$ cat config.mk
export PLATFORM = asap7
export DESIGN_NAME = vga_compositor
export DESIGN_NICKNAME = d
export VERILOG_FILES = /design/src/rtl/vga_compositor.sv
export SDC_FILE = /design/constraint.sdc
export NUM_CORES = 1
export LEC_CHECK = 0
export ABC_AREA = 0
export ABC_CLOCK_PERIOD_IN_PS = 610
export CORE_MARGIN = 2.5
export CORE_UTILIZATION = 51
export CORNER = BC
export CTS_BUF_LIST = BUFx4_ASAP7_75t_R
export DETAILED_ROUTE_END_ITERATION = 8
export DONT_BUFFER_PORTS = 1
export MAX_ROUTING_LAYER = M5
export PLACE_DENSITY = 0.79
export SYNTH_ARGS = -nofsm -noshare
export SYNTH_HDL_FRONTEND = slang
export SYNTH_SLANG_ARGS = --single-unit
$ cat constraint.sdc
# times in ps, capacitances in fF
create_clock -name clk -period 610 [get_ports clk]
set_input_delay 30.5 -clock clk [delete_from_list [all_inputs] [get_ports clk]]
set_output_delay 30.5 -clock clk [all_outputs]
set_load 5 [all_outputs]
$ cat src/rtl/vga_compositor.sv
// VGA timing generator and N-layer priority compositor.
// Timing runs from the system clock with a one-in-CLK_DIV pixel enable.
// Layer enables come from a per-scene table that is sampled only at frame start.
// The composite pixel and both syncs leave the block registered and mutually aligned.
module vga_compositor #(
    parameter int N_LAYERS = 4,
    parameter int PIX_W    = 12,
    parameter int CLK_DIV  = 4,
    parameter int H_ACTIVE = 640,
    parameter int H_FP     = 16,
    parameter int H_SYNC   = 96,
    parameter int H_BP     = 48,
    parameter int V_ACTIVE = 480,
    parameter int V_FP     = 10,
    parameter int V_SYNC   = 2,
    parameter int V_BP     = 33,
    parameter int PIPE_LAT = 2,
    parameter int SCENE_W  = 3
) (
    input  logic                      clk,
    input  logic                      rst,
    input  logic [SCENE_W-1:0]        scene,
    input  logic                      mask_wr,
    input  logic [SCENE_W-1:0]        mask_addr,
    input  logic [N_LAYERS-1:0]       mask_data,
    input  logic [N_LAYERS-1:0]       layer_valid,
    input  logic [N_LAYERS*PIX_W-1:0] layer_pixel,
    input  logic [PIX_W-1:0]          bg_pixel,
    output logic                      pix_en,
    output logic [9:0]                h_cnt,
    output logic [9:0]                v_cnt,
    output logic                      frame_start,
    output logic [PIX_W-1:0]          vga_rgb,
    output logic                      hsync,
    output logic                      vsync
);

    localparam int H_TOTAL   = H_ACTIVE + H_FP + H_SYNC + H_BP;
    localparam int V_TOTAL   = V_ACTIVE + V_FP + V_SYNC + V_BP;
    localparam int DIV_W     = (CLK_DIV > 1) ? $clog2(CLK_DIV) : 1;
    localparam int TBL_DEPTH = 2 ** SCENE_W;

    localparam logic [DIV_W-1:0] DIV_MAX   = DIV_W'(CLK_DIV - 1);
    localparam logic [9:0]       H_MAX     = 10'(H_TOTAL - 1);
    localparam logic [9:0]       V_MAX     = 10'(V_TOTAL - 1);
    localparam logic [9:0]       H_ACT_END = 10'(H_ACTIVE);
    localparam logic [9:0]       V_ACT_END = 10'(V_ACTIVE);
    localparam logic [9:0]       H_SYN_BEG = 10'(H_ACTIVE + H_FP);
    localparam logic [9:0]       H_SYN_END = 10'(H_ACTIVE + H_FP + H_SYNC);
    localparam logic [9:0]       V_SYN_BEG = 10'(V_ACTIVE + V_FP);
    localparam logic [9:0]       V_SYN_END = 10'(V_ACTIVE + V_FP + V_SYNC);

    logic [DIV_W-1:0]    div_r;
    logic [DIV_W-1:0]    div_nxt_s;
    logic                pix_en_nxt_s;
    logic                pix_en_r;
    logic [9:0]          h_cnt_r;
    logic [9:0]          v_cnt_r;
    logic [9:0]          h_nxt_s;
    logic [9:0]          v_nxt_s;
    logic                frame_start_r;

    logic [N_LAYERS-1:0] tbl_r [TBL_DEPTH];
    logic [N_LAYERS-1:0] active_mask_r;

    logic                hs_raw_s;
    logic                vs_raw_s;
    logic                act_raw_s;
    logic [PIPE_LAT:0]   hs_dl_r;
    logic [PIPE_LAT:0]   vs_dl_r;
    logic [PIPE_LAT:0]   act_dl_r;

    logic [PIX_W-1:0]    comp_s;
    logic [PIX_W-1:0]    vga_rgb_r;

    // Next divider count and whether the next cycle is a pixel-enable cycle.
    always_comb begin
        div_nxt_s = div_r;
        if (div_r == DIV_MAX) begin
            div_nxt_s = '0;
        end else begin
            div_nxt_s = div_r + DIV_W'(1);
        end
        pix_en_nxt_s = (div_nxt_s == DIV_MAX);
    end

    // Next raster position; it only moves on pixel-enable cycles.
    always_comb begin
        h_nxt_s = h_cnt_r;
        v_nxt_s = v_cnt_r;
        if (pix_en_r) begin
            if (h_cnt_r == H_MAX) begin
                h_nxt_s = 10'd0;
                if (v_cnt_r == V_MAX) begin
                    v_nxt_s = 10'd0;
                end else begin
                    v_nxt_s = v_cnt_r + 10'd1;
                end
            end else begin
                h_nxt_s = h_cnt_r + 10'd1;
            end
        end else begin
            h_nxt_s = h_cnt_r;
            v_nxt_s = v_cnt_r;
        end
    end

    // Divider, raster counters and the registered pix_en / frame_start pulses.
    always_ff @(posedge clk or negedge rst) begin
        if (!rst) begin
            div_r         <= '0;
            pix_en_r      <= 1'b0;
            h_cnt_r       <= 10'd0;
            v_cnt_r       <= 10'd0;
            frame_start_r <= 1'b0;
        end else begin
            div_r         <= div_nxt_s;
            pix_en_r      <= pix_en_nxt_s;
            h_cnt_r       <= h_nxt_s;
            v_cnt_r       <= v_nxt_s;
            frame_start_r <= pix_en_nxt_s && (h_nxt_s == H_MAX) && (v_nxt_s == V_MAX);
        end
    end

    // Scene layer-enable table; writes land immediately but are only consumed at frame start.
    always_ff @(posedge clk or negedge rst) begin
        if (!rst) begin
            for (int i = 0; i < TBL_DEPTH; i++) begin
                tbl_r[i] <= '1;
            end
        end else if (mask_wr) begin
            tbl_r[mask_addr] <= mask_data;
        end else begin
            tbl_r[mask_addr] <= tbl_r[mask_addr];
        end
    end

    // Frame-coherent mask: latch the pre-write table entry of the current scene at frame start.
    always_ff @(posedge clk or negedge rst) begin
        if (!rst) begin
            active_mask_r <= '1;
        end else if (frame_start_r) begin
            active_mask_r <= tbl_r[scene];
        end else begin
            active_mask_r <= active_mask_r;
        end
    end

    // Undelayed sync and active-area flags for the presented raster position.
    always_comb begin
        hs_raw_s  = !((h_cnt_r >= H_SYN_BEG) && (h_cnt_r < H_SYN_END));
        vs_raw_s  = !((v_cnt_r >= V_SYN_BEG) && (v_cnt_r < V_SYN_END));
        act_raw_s = (h_cnt_r < H_ACT_END) && (v_cnt_r < V_ACT_END);
    end

    // Priority select: scanning from the lowest priority up lets layer 0 win last.
    always_comb begin
        comp_s = bg_pixel;
        for (int k = N_LAYERS - 1; k >= 0; k--) begin
            comp_s = (layer_valid[k] && active_mask_r[k]) ? layer_pixel[k*PIX_W +: PIX_W] : comp_s;
        end
    end

    // Delay lines matching the external renderer latency plus the output register.
    always_ff @(posedge clk or negedge rst) begin
        if (!rst) begin
            hs_dl_r   <= '1;
            vs_dl_r   <= '1;
            act_dl_r  <= '0;
            vga_rgb_r <= '0;
        end else if (pix_en_r) begin
            hs_dl_r   <= {hs_dl_r[PIPE_LAT-1:0], hs_raw_s};
            vs_dl_r   <= {vs_dl_r[PIPE_LAT-1:0], vs_raw_s};
            act_dl_r  <= {act_dl_r[PIPE_LAT-1:0], act_raw_s};
            vga_rgb_r <= act_dl_r[PIPE_LAT-1] ? comp_s : '0;
        end else begin
            hs_dl_r   <= hs_dl_r;
            vs_dl_r   <= vs_dl_r;
            act_dl_r  <= act_dl_r;
            vga_rgb_r <= vga_rgb_r;
        end
    end

    assign pix_en      = pix_en_r;
    assign h_cnt       = h_cnt_r;
    assign v_cnt       = v_cnt_r;
    assign frame_start = frame_start_r;
    assign vga_rgb     = vga_rgb_r;
    assign hsync       = hs_dl_r[PIPE_LAT];
    assign vsync       = vs_dl_r[PIPE_LAT];

endmodule

==> flow_summary.json <==
{
  "status": "completed",
  "syn2layout_area_growth_pct": 10.8,
  "slowest_delay_ps": 75,
  "p_leak_nw": 40.5,
  "drtIter0Drc": 144,
  "io-pin-count": 113,
  "yosys_warnings": 1,
  "grt_pass1_vias": 4979,
  "fin_area_um2": 82.0,
  "grtUsagem2": 0.157,
  "fmax_ghz": 3.23,
  "worstPathMaxFanout": 14,
  "final_common_cell": "INVx1",
  "m4_usage": 0.0352,
  "gr-total-overflow": 0,
  "initial_utilization": 0.531,
  "ir_drop_mv": 2.04,
  "netlist-cell-type-count": 30,
  "worstSetupEndpointType": "flip-flop",
  "layout-drive-gt1-share": 0.234,
  "worstSetupStartpointType": "flip-flop",
  "place.gp.congestion": 0.608,
  "drcViolationCount": 0,
  "fillCellCount": 708,
  "final_cell_mix": "INVx1 (100), DFFASRHQNx1 (80), TIEHIx1 (80)",
  "required_ps": 646,
  "max-slew-margin-rel": 0.378,
  "fin_nets": 747,
  "setup_viol": 0,
  "cts-buffers-inserted": 9,
  "fp.dieW_um": 17.0,
  "netlist_instances": 573,
  "maxSlewViolCount": 0,
  "use_m3": 0.134,
  "numPortBuffers": 0,
  "clkTransAtPathRegs_ps": 18,
  "avgSynthCellArea_um2": 0.129,
  "worst_pin_slew_ps": 199,
  "ant_nets": 0,
  "cp_slowest_cell": "DFFASRHQNx1",
  "grt_max_degree": 81,
  "tns_ps": 0,
  "seq_area_frac_synth": 0.410,
  "dpl.hpwl_um": 1320,
  "hold_viol_final": 0,
  "cts_tree": "built",
  "die_h_um": 17.0,
  "cts_sinks": 80,
  "post-route-min-period_ps": 310,
  "total_power_mw": 0.403,
  "core_um2": 139,
  "grt_usage": 0.0936,
  "cap_violations": 0,
  "criticalPathCategory": "reg -> reg",
  "gr-max-usage-layer": "M2",
  "fin_worst_skew_ps": 3.48,
  "crit_chain": "OR5x1 -> OR4x1 -> OR4x1 -> XNOR2x2 -> OA21x2 -> AND5x1",
  "rsz0062_at_grt": "false",
  "grt_pass1_wl_um": 2680,
  "num_antenna_cells": 0,
  "min_path_type": "in -> reg",
  "avgRoutedWirePerCell_um": 2.30,
  "dieArea_um2": 290,
  "viasPerCell": 7.27,
  "clk_latency_ps": 49,
  "cts.root.buffer_cell": "BUFx4",
  "dr.pass1.iters": 3,
  "synth-seq-cells": 80,
  "clk_path_buf_depth": 2,
  "power_density_mw_per_mm2": 4910,
  "cts_max_level": 3,
  "num_rows": 43,
  "placed_area_um2": 77.4,
  "critical_path_arrival_ps": 346,
  "vias": 5536,
  "period_share": 0.508,
  "wl_um": 1750,
  "netlist_area_um2": 74.0,
  "crit_path_frequent_cell": "OR4x1"
}
## sequential cells by signal (all words and copies together), names as in the netlist
signal         flops
tbl_r             32
vga_rgb           12
h_cnt             10
v_cnt             10
active_mask_r      4
hs_dl_r            3
vs_dl_r            3
act_dl_r           2
div_r              2
frame_start        1
pix_en             1
## cell usage after synthesis
cell type / number / area [um^2]
AND5x1: 2 / 0.233
OA22x2: 4 / 0.583
AO221x1: 1 / 0.146
XNOR2x2: 8 / 1.28
AO21x1: 54 / 4.72
OR2x2: 8 / 0.700
OAI21x1: 34 / 3.97
OR4x1: 12 / 1.22
BUFx2: 33 / 2.41
XOR2x2: 2 / 0.321
NAND2x1: 56 / 4.90
NAND3x1: 2 / 0.321
OA211x2: 32 / 3.73
OR5x1: 2 / 0.233
AO22x1: 1 / 0.131
BUFx6f: 1 / 0.146
AO32x1: 2 / 0.233
NOR3x1: 1 / 0.160
AND4x1: 7 / 0.714
AOI21x1: 11 / 1.28
NOR2x1: 13 / 1.14
AND3x1: 10 / 0.875
OA222x2: 3 / 0.525
TIEHIx1: 1 / 0.0437
AND2x2: 21 / 1.84
DFFASRHQNx1: 80 / 30.3
INVx1: 100 / 4.37
OAI22x1: 13 / 1.90
OR3x1: 36 / 3.15
OA21x2: 23 / 2.35
## cells by family after synthesis
kind of cell / share of synthesized area
buffers and inverters: 0.0937
other: 0.000591
XOR/XNOR: 0.0217
AO/OA/AOI/OAI: 0.265
flip-flops: 0.410
AND/OR/NAND/NOR: 0.209
## final cells by class
class	instances	area [um^2]	share of cell area
multi-input cells	358	36.7	0.447
flip-flops and latches	80	30.3	0.370
inverters	100	4.37	0.0534
tie cells	80	3.50	0.0427
repair buffers	41	3.09	0.0377
well taps	86	2.51	0.0306
clock buffers	11	1.12	0.0137
clock inverters	5	0.394	0.00480
## final timing paths
| kind | from | to | slack [ps] | cells past startpoint |
|---|---|---|---|---|
| max | pix_en | frame_start | 300 | 6 |
| min | mask_addr[2] | tbl_r[29] | 2 | 2 |
| max reg2reg | pix_en | frame_start | 300 | 6 |
| min reg2reg | div_r[0] | div_r[0] | 37 | 0 |
| max in group asynchronous | rst | tbl_r[14] | 514 | 3 |
| min in group asynchronous | rst | vga_rgb[4] | 11 | 3 |
## through the flow
stage               worst slack, ps  cells  hold slack (ps)  utilization
global route                    293    761            0.387        0.589
global placement                306    704             21.7        0.556
detailed placement              302    704             21.8        0.556
CTS                             301    760            0.350        0.588
finish                          300    761             1.55        0.589
floorplan                       366    652             4.71            -
## report_power, final
group | internal, mW | leakage [nW] | switching (mW) | total [mW]
clock network | 0.0475 | 1.11 | 0.0710 | 0.118
registers | 0.172 | 9.21 | 0.0170 | 0.189
logic | 0.0481 | 30.1 | 0.0468 | 0.0950
total | 0.268 | 40.5 | 0.135 | 0.403
## layer usage
metal / routed length (um) / vias to the layer above
M1: - / 2043
M2: 605 / 2997
M3: 792 / 426
M4: 247 / 70
M5: 105 / 0
M6: 0 / 0
M7: 0 / -
## worst max-delay path: cells and delay by family (launching register included)
family / cells / cell delay [ps]
XOR/XNOR: 1 / 24
AND/OR/NAND/NOR: 4 / 180
AO/OA/AOI/OAI: 1 / 16
flip-flops: 1 / 75
## timing repair
item,in CTS,in global routing
setup endpoints to repair,0,0
endpoints found under the hold margin,93,4
hold buffers,40,1
setup buffers,0,0
Note: power is estimated with default switching activity, not from simulation.
